File: src/rtl/axi_lite_to_reg_pkg.sv
// -----------------------------------------------------------------------------
// axi_lite_to_reg_pkg
// Shared definitions for the AXI4-Lite to register-interface bridge:
//   - bridge FSM state encoding
//   - AXI response codes and the error-to-response mapping helper
//   - default register-interface request/response structs (32-bit address,
//     32-bit data), matching the register-interface stages downstream
// -----------------------------------------------------------------------------
package axi_lite_to_reg_pkg;

  localparam int unsigned REG_ADDR_WIDTH = 32;
  localparam int unsigned REG_DATA_WIDTH = 32;
  localparam int unsigned REG_STRB_WIDTH = REG_DATA_WIDTH / 8;

  typedef enum logic [2:0] {
    IDLE   = 3'd0,
    WR_REQ = 3'd1,
    RD_REQ = 3'd2,
    WR_RSP = 3'd3,
    RD_RSP = 3'd4
  } state_e;

  localparam logic [1:0] RESP_OKAY   = 2'b00;
  localparam logic [1:0] RESP_SLVERR = 2'b10;

  typedef struct packed {
    logic                      valid;
    logic [REG_ADDR_WIDTH-1:0] addr;
    logic                      write;
    logic [REG_DATA_WIDTH-1:0] wdata;
    logic [REG_STRB_WIDTH-1:0] wstrb;
  } reg_req_t;

  typedef struct packed {
    logic                      ready;
    logic [REG_DATA_WIDTH-1:0] rdata;
    logic                      error;
  } reg_rsp_t;

  // Register-interface error flag to AXI response code.
  function automatic logic [1:0] err_to_resp(input logic err);
    if (err) begin
      return RESP_SLVERR;
    end else begin
      return RESP_OKAY;
    end
  endfunction

endpackage

File: src/rtl/axi_lite_to_reg.sv
// -----------------------------------------------------------------------------
// axi_lite_to_reg
// AXI4-Lite slave to register-interface bridge. Accepts one AXI read or write
// at a time, issues it as a single register-interface transaction, and returns
// the completion on B or R. Register-interface errors map to SLVERR.
//
// Ports:
//   clk_i, rst_i                  clock, asynchronous active-high reset
//   awaddr_i/awvalid_i/awready_o  AXI write address channel
//   wdata_i/wstrb_i/wvalid_i/wready_o  AXI write data channel
//   bresp_o/bvalid_o/bready_i     AXI write response channel
//   araddr_i/arvalid_i/arready_o  AXI read address channel
//   rdata_o/rresp_o/rvalid_o/rready_i  AXI read data channel
//   reg_req_o                     register request (fully registered)
//   reg_rsp_i                     register response
// -----------------------------------------------------------------------------
module axi_lite_to_reg
  import axi_lite_to_reg_pkg::*;
#(
  parameter int unsigned AddrWidth = 32,
  parameter int unsigned DataWidth = 32,
  parameter type reg_req_t = axi_lite_to_reg_pkg::reg_req_t,
  parameter type reg_rsp_t = axi_lite_to_reg_pkg::reg_rsp_t
) (
  input  logic                   clk_i,
  input  logic                   rst_i,
  input  logic [AddrWidth-1:0]   awaddr_i,
  input  logic                   awvalid_i,
  output logic                   awready_o,
  input  logic [DataWidth-1:0]   wdata_i,
  input  logic [DataWidth/8-1:0] wstrb_i,
  input  logic                   wvalid_i,
  output logic                   wready_o,
  output logic [1:0]             bresp_o,
  output logic                   bvalid_o,
  input  logic                   bready_i,
  input  logic [AddrWidth-1:0]   araddr_i,
  input  logic                   arvalid_i,
  output logic                   arready_o,
  output logic [DataWidth-1:0]   rdata_o,
  output logic [1:0]             rresp_o,
  output logic                   rvalid_o,
  input  logic                   rready_i,
  output reg_req_t               reg_req_o,
  input  reg_rsp_t               reg_rsp_i
);

  if ((DataWidth != 32) && (DataWidth != 64)) begin : g_bad_data_width
    $error("axi_lite_to_reg: DataWidth must be 32 or 64");
  end

  state_e                 state_r;
  state_e                 state_s;
  logic                   prio_rd_r;   // 0: write wins a tie, 1: read wins
  logic                   wr_elig_s;
  logic                   rd_elig_s;
  logic                   wr_grant_s;
  logic                   rd_grant_s;
  reg_req_t               req_r;
  logic                   bvalid_r;
  logic [1:0]             bresp_r;
  logic                   rvalid_r;
  logic [1:0]             rresp_r;
  logic [DataWidth-1:0]   rdata_r;

  // A write needs both AW and W present; AW or W alone is never taken.
  assign wr_elig_s = awvalid_i & wvalid_i;
  assign rd_elig_s = arvalid_i;

  // Next-state and grant decode.
  always_comb begin
    state_s    = state_r;
    wr_grant_s = 1'b0;
    rd_grant_s = 1'b0;
    case (state_r)
      IDLE: begin
        if (wr_elig_s && (!rd_elig_s || !prio_rd_r)) begin
          wr_grant_s = 1'b1;
          state_s    = WR_REQ;
        end else if (rd_elig_s) begin
          rd_grant_s = 1'b1;
          state_s    = RD_REQ;
        end else begin
          state_s    = IDLE;
        end
      end
      WR_REQ: begin
        if (reg_rsp_i.ready) begin
          state_s = WR_RSP;
        end else begin
          state_s = WR_REQ;
        end
      end
      RD_REQ: begin
        if (reg_rsp_i.ready) begin
          state_s = RD_RSP;
        end else begin
          state_s = RD_REQ;
        end
      end
      WR_RSP: begin
        if (bready_i) begin
          state_s = IDLE;
        end else begin
          state_s = WR_RSP;
        end
      end
      RD_RSP: begin
        if (rready_i) begin
          state_s = IDLE;
        end else begin
          state_s = RD_RSP;
        end
      end
      default: begin
        state_s = IDLE;
      end
    endcase
  end

  // State, arbitration priority, register request and AXI response registers.
  always_ff @(posedge clk_i or posedge rst_i) begin
    if (rst_i) begin
      state_r   <= IDLE;
      prio_rd_r <= 1'b0;
      req_r     <= '0;
      bvalid_r  <= 1'b0;
      bresp_r   <= 2'b00;
      rvalid_r  <= 1'b0;
      rresp_r   <= 2'b00;
      rdata_r   <= '0;
    end else begin
      state_r <= state_s;
      if (wr_grant_s || rd_grant_s) begin
        prio_rd_r <= ~prio_rd_r;
      end
      case (state_r)
        IDLE: begin
          if (wr_grant_s) begin
            req_r.valid <= 1'b1;
            req_r.addr  <= awaddr_i;
            req_r.write <= 1'b1;
            req_r.wdata <= wdata_i;
            req_r.wstrb <= wstrb_i;
          end else if (rd_grant_s) begin
            req_r.valid <= 1'b1;
            req_r.addr  <= araddr_i;
            req_r.write <= 1'b0;
            req_r.wdata <= '0;
            req_r.wstrb <= '0;
          end
        end
        WR_REQ: begin
          if (reg_rsp_i.ready) begin
            req_r    <= '0;
            bvalid_r <= 1'b1;
            bresp_r  <= err_to_resp(reg_rsp_i.error);
          end
        end
        RD_REQ: begin
          if (reg_rsp_i.ready) begin
            req_r    <= '0;
            rvalid_r <= 1'b1;
            rresp_r  <= err_to_resp(reg_rsp_i.error);
            rdata_r  <= reg_rsp_i.rdata;
          end
        end
        WR_RSP: begin
          if (bready_i) begin
            bvalid_r <= 1'b0;
          end
        end
        RD_RSP: begin
          if (rready_i) begin
            rvalid_r <= 1'b0;
          end
        end
        default: begin
          req_r    <= '0;
          bvalid_r <= 1'b0;
          rvalid_r <= 1'b0;
        end
      endcase
    end
  end

  // Readies are combinational from IDLE and the grant; held low during reset
  // so nothing is accepted while the bridge is being cleared.
  assign awready_o = wr_grant_s & ~rst_i;
  assign wready_o  = wr_grant_s & ~rst_i;
  assign arready_o = rd_grant_s & ~rst_i;

  assign bvalid_o  = bvalid_r;
  assign bresp_o   = bresp_r;
  assign rvalid_o  = rvalid_r;
  assign rresp_o   = rresp_r;
  assign rdata_o   = rdata_r;
  assign reg_req_o = req_r;

endmodule

File: config.mk
export PLATFORM = ihp-sg13g2
export DESIGN_NAME = axi_lite_to_reg
export DESIGN_NICKNAME = d
export VERILOG_FILES = /design/src/rtl/axi_lite_to_reg_pkg.sv /design/src/rtl/axi_lite_to_reg.sv
export SDC_FILE = /design/constraint.sdc
export NUM_CORES = 1
export LEC_CHECK = 0
export BUFFER_PORTS_ARGS = -buffer_cell sg13g2_buf_2
export CORE_MARGIN = 18
export CORE_UTILIZATION = 35
export CTS_CLUSTER_DIAMETER = 40
export DETAILED_ROUTE_END_ITERATION = 8
export MAX_ROUTING_LAYER = Metal4
export PLACE_DENSITY = 0.6
export SLEW_MARGIN = 20
export SYNTH_ARGS = -nofsm -noshare
export SYNTH_HDL_FRONTEND = slang
export SYNTH_SLANG_ARGS = --single-unit
File: constraint.sdc
create_clock -name clk_i -period 2.6 [get_ports clk_i]
set_input_delay 0.26 -clock clk_i [delete_from_list [all_inputs] [get_ports clk_i]]
set_output_delay 0.26 -clock clk_i [all_outputs]
set_load 0.05 [all_outputs]
==> results.md, run 1 <==
- The finished layout cell area is between 0.01 and 0.015 mm².
- Detailed routing inserted a total of 3793 vias.
- The post-CTS clock slew at the launch and capture registers of the worst setup and hold paths is approximately 0.030 ns.
- The global-route total usage across every layer is 0.101.
- Setup repair after global routing left no endpoint under its margin.
- The setup violation total in the final timing report is 0.
- STA classifies the critical path endpoint as a flop.
- In this run the critical register-to-register path is launched from state_r[1]$_DFF_PP0_.
- By area the synthesized netlist is led by sg13g2_dfrbpq_1 (58%), sg13g2_mux2_1 (19%), sg13g2_o21ai_1 (4.1%), sg13g2_nand2_1 (3.4%), sg13g2_buf_8 (3.3%).
- Buffers placed on the I/O ports in this run total around 250.
- The slowest stage of the critical path belongs to the cell sg13g2_nand3_1.
- The final hold violation count is 0.
- The worst-case headroom to the max-slew limit is 0.807.
- Across the run, the number of max-cap violations was 0.
- The cell sitting at the root of the clock tree is a sg13g2_buf_8.
- The final net count is 852.
- The floorplan step set the die width to 199 µm.
- The completed layout was analyzed and its total power is just under 8000 µW.
- The number of filler instances in the final layout is about 1500.
- Static timing analysis puts the maximum clock frequency at a little under 600 MHz.
- Hold repair after CTS inserted 0 buffers.
- Traced cell by cell, the critical path runs through buf_1, or2_1, nand3_1, buf_1, buf_1, buf_1, and2_1, mux2_1.
- After detailed placement, the total cell area comes to 0.0113 mm².
- The pre-antenna-repair detailed-routing pass consisted of 4 iterations.
- By area, the combinational part of the netlist is dominated by multiplexers.
- In the layout the commonest cells are sg13g2_buf_2 (250), sg13g2_dfrbpq_1 (110), sg13g2_mux2_1 (98), sg13g2_buf_1 (46), sg13g2_nand2_1 (44).
- Measured on the finished design, the core utilization comes to 0.466.
- The register-to-register setup slack is around 0.9 ns.
- The floorplan core area is ~0.026 mm².
- The worst hold path was traced through 3 stages.
- In this run, post-CTS repair resized a total of 0 instances.
- The global route total overflow is 0.
- In the final layout, the share of cells above drive strength 1 is 0.384.
- For this run, design rule violations remaining after detail routing come to 0.
- Between clock sinks in the finished design, the worst skew comes to between 0.003 and 0.004 ns.
- For this run, the slowest stage of the critical path takes between 0.3 and 0.4 ns.
- The most frequent standard cell in the layout excluding fill and tap cells is sg13g2_buf_2.
- The aggregate negative setup slack is 0 ns.
- Of the post-synthesis cell area, the dominant cell type holds 0.579.
- Counting along the longest clock path gives a buffer depth of 2.
- Routability-driven placement finished with a final weighted congestion of 0.730.
- The number of standard-cell rows in the floorplan is 42.
- After detailed routing, the average wire length per cell comes to ~30 µm.
- The clock latency of the later-clocked register in the worst-skew pair is around 0.30 ns.
- The repair_antennas step left the layout with diodes totalling 0.
- The number of post-CTS setup repair buffers is 0.
- In the finished design, the share of the clock period the worst path needs comes to 0.646.
- The final HPWL from detailed placement is around 18000 µm.
- For the pin with the worst max-slew slack, the measured transition is between 0.4 and 0.5 ns.
- The number of max-slew violations in the final report is 0.
- The mean post-synth cell area is around 22 µm².
- The number of cells traversed by the worst register-to-register path is 8.
- The post-synthesis share of cell area spent on and, or, nand and nor gates is 0.0908.
- Entering global routing, the biggest net connects 17 pins.
- The number of buffers added by the clock tree synthesis step is 17.
- The number of global-route vias before repair came to ~4400.
- The number of register bits inferred by synthesis is between 100 and 150.
- The compound-cell area share of the yosys netlist is 0.0448.
- The max-fanout violation count came to 1.
- The cell type with the largest total area after synthesis is sg13g2_dfrbpq_1.
- The capturing point of the worst reg2reg path is reg_req_o[64]$_DFFE_PP0P_.
- For this design the top-level I/O count stands at 252.
- The H-tree generated during clock tree synthesis spans 4 levels.
- The data arrival time at the worst-slack endpoint is 1.86 ns.
- The yosys synthesis warning count is 1.
- The largest fanout on the critical path is 8.
- The min-delay analysis places its worst path in the category primary input to flop.
- Across the VDD grid, the largest voltage drop is around 12 mV.
- After synthesis, the share of cell area in mux cells is 0.191.
- The height of the die is roughly 200 µm.
- STA puts the critical path data required time at between 2 and 3 ns.
- Across all setup checks in the final design, the least slack found is ~0.92 ns.
- The startpoint of the worst hold path is wdata_i[29].
- The first routing iteration left between 100 and 150 violations.
- The effective utilization at floorplan is 0.361.
- The die area is around 0.040 mm².
- The critical path startpoint category is a flop.
- The worst setup path is of the flop to flop kind.
- The first global-routing pass estimated approximately 32000 µm of wire.
- The flow ran to the end, but the final reports show violations.
- The CTS tree is done.
- The share of the Yosys chip area taken by registers is 0.579.
- The leakage power is about 0.95 µW.
- The worst-case hold path end point is reg_req_o[33]$_DFFE_PP0P_.
- The checks that failed: max-fanout violations.
- The cell that appears most often on the critical path is sg13g2_buf_1.
- The area share of xor/xnor cells in the synthesized design is 0.00156.
- The areal power density over the cells is 640 mW/mm².
- For this block, the routed nets add up to about 22000 µm of wire.
- The number of antenna violations at the first check in global routing is 0.
- The netlist area before placement is approximately 0.0093 mm².
- The detail route stage leaves a number of antenna-violating nets equal to 0.
- After technology mapping, the gate count stands at 425.
- The sink count of the clock tree is between 100 and 150.
- The pre-CTS setup slack is 0.891 ns.
- Relative to the synthesized area, the layout overhead comes to 29.2%.
- Synthesis instantiated 25 different standard cells from the library.
- The detailed-route vias per instance is roughly 5.3.
- The shortest clock period the worst path allows after layout is between 1.5 and 2 ns.
- The flow inserted 0 tap cells.
## metal layers
layer / GRT usage / wire length (µm) / vias to the layer above
Metal1: - / - / 2056
Metal2: 0.174 / 11400 / 1716
Metal3: 0.121 / 10100 / 21
Metal4: 0 / 90 / 0
Metal5: - / 0 / -
## stage by stage
step           hold slack (ns)  instances
2_1_floorplan            0.260        426
3_5_place_dp             0.267        692
4_1_cts                 0.0967        711
3_3_place_gp             0.265        692
5_1_grt                 0.0948        711
6_report                 0.121        711
## synthesized netlist by cell type
master and instances:
sg13g2_buf_2 1, sg13g2_buf_4 9, sg13g2_nand3_1 3, sg13g2_nand2b_1 2, sg13g2_and2_2 1, sg13g2_nand3b_1 1
sg13g2_mux2_1 98, sg13g2_or2_1 2, sg13g2_xnor2_1 1, sg13g2_nand2_2 1, sg13g2_nor2b_1 2, sg13g2_o21ai_1 42
sg13g2_nor2_1 7, sg13g2_a21oi_1 4, sg13g2_nor3_2 2, sg13g2_and3_2 1, sg13g2_nand2_1 44, sg13g2_tielo 1
sg13g2_or4_1 1, sg13g2_inv_1 39, sg13g2_dfrbpq_1 110, sg13g2_buf_1 3, sg13g2_and2_1 33, sg13g2_buf_16 4
sg13g2_buf_8 13
## logic make-up after synthesis
logic type	count (synthesis)
mux	98
flops	110
xor+xnor	1
compound gates	46
other cells	1
buf+inv	69
simple gates	100
## power by group
part	switching [µW]	internal, µW
Sequential	231	3240
Clock	470	923
Combinational	1800	1030
Total	2500	5190
## registers in the layout, summed over array words and instances, names as in the netlist
register   cells
reg_req_o     70
rdata_o       32
state_r        3
bresp_o        1
bvalid_o       1
prio_rd_r      1
rresp_o        1
rvalid_o       1
## layout make-up
cell class	instances	area (µm²)	share of cell area
sequential	110	5390	0.448
timing repair buffer	296	2600	0.216
inverter	39	214	0.0178
multi-input combinational	245	3060	0.254
clock inverter	2	10.9	0.000905
tie	2	14.5	0.00121
clock buffer	17	749	0.0623
## worst max-delay path by stage
stage,startpoint,to,slack (ns),cells after the start
global route,state_r[1]$_DFF_PP0_,reg_req_o[64]$_DFFE_PP0P_,0.74,8
finish,state_r[1]$_DFF_PP0_,reg_req_o[64]$_DFFE_PP0P_,0.92,8
floorplan,rst_i,wready_o,0.63,3
CTS,state_r[1]$_DFF_PP0_,reg_req_o[66]$_DFFE_PP0P_,0.88,8
detailed placement,state_r[1]$_DFF_PP0_,reg_req_o[62]$_DFFE_PP0P_,0.89,8
global placement,state_r[1]$_DFF_PP0_,reg_req_o[66]$_DFFE_PP0P_,0.93,8
## worst max-delay path: cells and delay by family, from the launching register on
kind	cells	cell delay (ns)
buffers and inverters	4	0.71
DFF	1	0.23
muxes	1	0.11
and+or+nand+nor	3	0.52
No activity file was read; power rests on OpenSTA's default activity.
==> run 2: changes to the inputs <==
- PLACE_DENSITY: 0.6 -> 0.58
- clock period: 2.6 -> 1.7 ns (I/O delays scaled with it)
==> results.md, run 2 (same netlist as run 1, synthesis figures left out) <==
- The global route total overflow is 0 (unchanged).
- The number of filler instances in the final layout is 1486 (-0.47%).
- The die area is 0.0397 mm² (unchanged).
- The number of inserted diodes came to 0 (unchanged).
- The pin slew with the least headroom to its limit is 0.317 ns (-0.167 ns).
- The post-CTS clock slew at the launch and capture registers of the worst setup and hold paths was 0.03 ns (about the same).
- The capturing point of the worst reg2reg path is rdata_o[16]$_DFFE_PP0P_.
- The worst-case hold path end point is reg_req_o[18]$_DFFE_PP0P_.
- The floorplan core area came to 0.0258 mm² (unchanged).
- The most frequent standard cell in the layout excluding fill and tap cells is sg13g2_buf_2.
- The CTS tree is done.
- The worst-case headroom to the max-slew limit is 0.874 (+0.0664).
- The worst clock skew is 0.00783 ns (+0.00453 ns).
- The final design utilization is 0.479 (+0.0136).
- The wire length per cell is 28.9 µm (-4.7%).
- The type of the worst setup path is flop to output pin.
- The worst setup path is captured at an output pin.
- The max-fanout violation count is 1 (unchanged).
- The global-route total usage across every layer came to 0.0971 (-0.00341).
- The final reports fail on max-fanout violations.
- The number of cells traversed by the worst register-to-register path is 5 (-3).
- The iteration count of the initial detailed-routing pass is 4 (unchanged).
- The peak ir drop on the vdd network is 11.7 mV (-6.2%).
- The sink count of the clock tree is 110 (unchanged).
- Setup repair after global routing left no endpoint under its margin.
- The remaining antenna violation count after routing was 0 (unchanged).
- The aggregate negative setup slack is 0 ns (unchanged).
- The number of standard-cell rows in the floorplan is 42 (unchanged).
- The maximum number of pins on one net before global-route repair came to 17 (unchanged).
- The width of the chip came to 199 µm (unchanged).
- STA classifies the critical path startpoint as a flop.
- The total length of routed wires is 21400 µm (-0.72%).
- The register-to-register setup slack is 0.40 ns (-0.52 ns).
- The number of global-route vias before repair is 4389 (+0.32%).
- The H-tree depth is 4 (unchanged).
- The global-route wire length before repair is 30800 µm (-4.4%).
- The largest fanout on the critical path is 8 (unchanged).
- The run finished, with violations left.
- The launching point of the worst reg2reg path is state_r[0]$_DFF_PP0_.
- In the layout the commonest cells are sg13g2_buf_2 (252), sg13g2_dfrbpq_1 (110), sg13g2_mux2_1 (98), sg13g2_buf_1 (60), sg13g2_nand2_1 (44).
- The required time of the worst setup path is 1.53 ns (-1.25 ns).
- The number of buffers inserted by port buffering was 249 (unchanged).
- The well tap count came to 0 (unchanged).
- The power consumption was 11800 µW (+54%).
- The startpoint of the worst hold path is wdata_i[14].
- The cell chosen for the clock root is sg13g2_buf_8.
- Relative to the synthesized area, the layout overhead comes to 33.0%.
- The final net count came to 882 (+3.5%).
- The number of DRC violations after detailed routing is 0 (unchanged).
- The height of the die is 199 µm (unchanged).
- The final worst-path cycle share is 0.873.
- The final HPWL from detailed placement is 17600 µm (-3.3%).
- The achievable frequency is roughly 670 MHz.
- The shortest clock period the worst path allows after layout is between 1 and 1.5 ns.
- The detailed-route vias per instance is 5.31 (-0.43%).
- The clock latency of the later-clocked register in the worst-skew pair is 0.30 ns (about the same).
- The number of max-slew violations in the final report was 0 (unchanged).
- The number of max-capacitance violations reported is 0 (unchanged).
- The worst hold path cell count is 3 (unchanged).
- The number of buffers added by the clock tree synthesis step is 17 (unchanged).
- The setup violation total in the final timing report is 0 (unchanged).
- The path class of the tightest hold or removal check is primary input to flop.
- The flip-flop count of the largest register after layout is 70 (unchanged).
- The effective utilization at floorplan is 0.361 (unchanged).
- The buffer levels on the longest clock path was 2 (unchanged).
- The final weighted congestion in routability-driven placement is 0.730 (unchanged).
- The violation count after the first detailed-route iteration was 126 (+4.1%).
- The count of boundary I/O pins is 252 (unchanged).
- The data arrival time at the worst-slack endpoint is 1.31 ns (-0.55 ns).
- The number of antenna violations at the first check in global routing was 0 (unchanged).
- The areal power density over the cells is 956 mW/mm² (+49%).
- The leakage power is 0.932 µW (-1.9%).
- The total number of vias is 3936 (+3.8%).
- The fraction of layout cells with a size suffix above 1 came to 0.371 (-0.0128).
- The final hold violation count came to 0 (unchanged).
[run 2: where the power goes]
part | total [µW] | switching [µW] | internal (µW)
combinational | 4390 | 2780 | 1620
sequential | 5300 | 344 | 4960
clock | 2140 | 730 | 1410
[run 2: worst max-delay path, cell delays in order, from the launching register on]
cell,delay (ns)
sg13g2_dfrbpq_1,0.19
sg13g2_buf_1,0.15
sg13g2_nor3_2,0.12
sg13g2_and3_2,0.25
sg13g2_and2_1,0.14
sg13g2_buf_2,0.15
[run 2: worst max-delay path by stage]
stage / from / endpoint / slack, ns / cells after the start
2_1_floorplan: rst_i / wready_o / 0.36 / 3
3_3_place_gp: reg_rsp_i[33] / rdata_o[16]$_DFFE_PP0P_ / 0.42 / 6
3_5_place_dp: reg_rsp_i[33] / rdata_o[16]$_DFFE_PP0P_ / 0.40 / 6
4_1_cts: state_r[1]$_DFF_PP0_ / wready_o / 0.18 / 5
5_1_grt: state_r[1]$_DFF_PP0_ / awready_o / 0.08 / 5
6_report: state_r[1]$_DFF_PP0_ / awready_o / 0.22 / 5
[run 2: cell type report]
cell class / count / area, µm² / area share
clock inverter: 2 / 10.9 / 0.000879
sequential: 110 / 5390 / 0.435
clock buffer: 17 / 749 / 0.0605
timing repair buffer: 326 / 2950 / 0.238
multi-input combinational: 245 / 3060 / 0.247
inverter: 39 / 218 / 0.0176
tie: 2 / 14.5 / 0.00117
[run 2: through the flow]
stage / setup slack [ns] / hold slack (ns) / instances / area [µm²]
after floorplan: 0.365 / 0.260 / 426 / 9330
after global placement: 0.425 / 0.273 / 708 / 11400
after detailed placement: 0.397 / 0.277 / 708 / 11400
after CTS: 0.182 / 0.0118 / 727 / 12200
after global routing: 0.0791 / 0.000902 / 741 / 12400
final: 0.216 / 0.0320 / 741 / 12400
[run 2: repair_timing]
item,CTS,global route
hold buffers,0,14
gates resized for setup,0,0
hold endpoints to repair,0,14
setup buffers,0,0
[run 2: metal layers]
layer,vias up,wire length [µm],track usage
Metal2,1808,11200,0.167
Metal3,22,10100,0.119
Metal5,-,0,-
Metal4,0,120,0
Metal1,2106,-,-
==> run 3: changes to the inputs <==
- PLACE_DENSITY: 0.58 -> unset
==> results.md, run 3 (same netlist as run 1, synthesis figures left out) <==
- The number of buffers added by the clock tree synthesis step was 17 (unchanged).
- The type of the worst setup path is flop to flop.
- The largest fanout on the critical path was 8 (unchanged).
- The final net count is 865 (-1.9%).
- The sink count of the clock tree was 110 (unchanged).
- The fraction of layout cells with a size suffix above 1 is 0.383 (+0.0115).
- The worst-case headroom to the max-slew limit is 0.858 (-0.0157).
- The finished layout cell area is 0.0122 mm² (-1.8%).
- The number of DRC violations after detailed routing is 0 (unchanged).
- The flip-flop count of the largest register after layout is 70 (unchanged).
- The final weighted congestion in routability-driven placement is 0.746 (+2.2%).
- The peak ir drop on the vdd network is 11.0 mV (-6.1%).
- The pin slew with the least headroom to its limit is 0.356 ns (+0.0393 ns).
- The global-route total usage across every layer was 0.100 (+0.00318).
- The clock latency of the later-clocked register in the worst-skew pair is 0.30 ns (about the same).
- The number of antenna violations at the first check in global routing is 0 (unchanged).
- The CTS tree is done.
- The final worst-path cycle share is 0.755 (-0.119).
- The number of standard-cell rows in the floorplan was 42 (unchanged).
- The width of the chip is 199 µm (unchanged).
- The remaining antenna violation count after routing was 0 (unchanged).
- The aggregate negative setup slack is 0 ns (unchanged).
- The total length of routed wires was 21900 µm (+2.0%).
- STA classifies the critical path endpoint as a flop.
- The buffer levels on the longest clock path came to 2 (unchanged).
- The areal power density over the cells is 972 mW/mm² (+1.7%).
- The floorplan core area is 0.0258 mm² (unchanged).
- The standard cell area after detailed placement is 0.0114 mm² (about the same).
- The total number of vias is 3881 (-1.4%).
- The number of inserted diodes is 0 (unchanged).
- The global-route wire length before repair was 32200 µm (+4.7%).
- The library cell used most frequently in the layout, excluding fill and tap cells, is sg13g2_buf_2.
- The count of boundary I/O pins is 252 (unchanged).
- The worst path setup slack after routing came to 0.417 ns (+0.201 ns).
- The number of max-slew violations in the final report is 0 (unchanged).
- The setup violation total in the final timing report came to 0 (unchanged).
- The final HPWL from detailed placement is 18200 µm (+3.5%).
- In this run the worst hold path is classified as primary input to flop.
- The leakage power came to 0.945 µW (+1.4%).
- The H-tree depth was 4 (unchanged).
- The global route total overflow came to 0 (unchanged).
- The max-fanout violation count is 1 (unchanged).
- The height of the die is 199 µm (unchanged).
- The number of max-capacitance violations reported is 0 (unchanged).
- The wire length per cell is 30.2 µm (+4.4%).
- The final hold violation count is 0 (unchanged).
- Leaving out fill and tap cells, the most frequent cells in the layout are sg13g2_buf_2 (252), sg13g2_dfrbpq_1 (110), sg13g2_mux2_1 (98), sg13g2_buf_1 (54), sg13g2_nand2_1 (44).
- CTS placed an instance of sg13g2_buf_8 at the clock tree root.
- The critical path startpoint category is a flop.
- The number of buffers inserted by port buffering is 249 (unchanged).
- The run finished, with violations left.
- The maximum number of pins on one net before global-route repair was 17 (unchanged).
- The die area came to 0.0397 mm² (unchanged).
- The number of gates given a new drive strength after cts is 0 (unchanged).
- The achievable frequency came to 780 MHz (+16%).
- The effective utilization at floorplan is 0.361 (unchanged).
- Setup repair after global routing left no endpoint under its margin.
- The number of global-route vias before repair was 4478 (+2.0%).
- The shortest clock period the worst path allows after layout is 1.28 ns (-0.201 ns).
- The iteration count of the initial detailed-routing pass came to 4 (unchanged).
- The detailed-route vias per instance is 5.36 (+0.92%).
- The checks that failed: max-fanout violations.
- The well tap count is 0 (unchanged).
- The violation count after the first detailed-route iteration is 138 (+9.5%).
- The required time of the worst setup path was 1.88 ns (+0.35 ns).
- The worst clock skew is 0.00850 ns (+0.000671 ns).
- From synthesis to final layout, the design area changed by 30.7%.
- The pre-CTS setup slack was 0.403 ns (+0.00555 ns).
- The post-CTS clock slew at the launch and capture registers of the worst setup and hold paths is 0.03 ns (about the same).
- The data arrival time at the worst-slack endpoint came to 1.46 ns (+0.15 ns).
[run 3: stage by stage]
| stage | cells | total power [µW] | hold WS (ns) | util |
|---|---|---|---|---|
| after floorplan | 426 | 8900 | 0.260 | - |
| after global placement | 704 | 9700 | 0.270 | 0.441 |
| after detailed placement | 704 | 9790 | 0.273 | 0.441 |
| after CTS | 723 | 11900 | 0.0191 | 0.470 |
| after global routing | 724 | 12300 | 0.000232 | 0.471 |
| final | 724 | 11800 | 0.0312 | 0.471 |
[run 3: area by class of cell]
type                       count  area (µm²)
inverter                      39         218
clock buffer                  17         749
sequential                   110        5390
multi-input combinational    245        3060
clock inverter                 2        10.9
tie                            2        14.5
timing repair buffer         309        2730
fill                        1491       13700
[run 3: what timing repair did]
item / 4_1_cts / 5_1_grt
hold buffers: 0 / 1
setup buffers: 0 / 0
hold endpoints to repair: 0 / 1
[run 3: routing by layer]
layer   GRT usage  wire length [µm]
Metal3      0.130             10800
Metal4          0               221
Metal5          -                 0
Metal2      0.162             10900
[run 3: path summary, 6_finish.rpt]
path / to / slack (ns) / depth (start not counted) / from
max: reg_req_o[28]$_DFFE_PP0P_ / 0.42 / 6 / state_r[2]$_DFF_PP0_
min: reg_req_o[30]$_DFFE_PP0P_ / 0.03 / 3 / wdata_i[26]
max reg2reg: reg_req_o[28]$_DFFE_PP0P_ / 0.42 / 6 / state_r[2]$_DFF_PP0_
min reg2reg: prio_rd_r$_DFFE_PP0P_ / 0.28 / 1 / prio_rd_r$_DFFE_PP0P_
max in group asynchronous: reg_req_o[13]$_DFFE_PP0P_ / 1.04 / 4 / rst_i
min in group asynchronous: rdata_o[6]$_DFFE_PP0P_ / 0.24 / 3 / rst_i
[run 3: report_power, final]
part           internal, µW  switching, µW  total [µW]
sequential             4960            353        5310
clock                  1410            720        2130
combinational          1610           2770        4390
total                  7980           3850       11800
[run 3: worst max-delay path, cell delays in order, from the launching register on]
cell and delay (ns):
sg13g2_dfrbpq_1 0.23, sg13g2_nand3b_1 0.10, sg13g2_nand3_1 0.25, sg13g2_nand2_2 0.20
sg13g2_buf_2 0.17, sg13g2_buf_1 0.14, sg13g2_o21ai_1 0.08
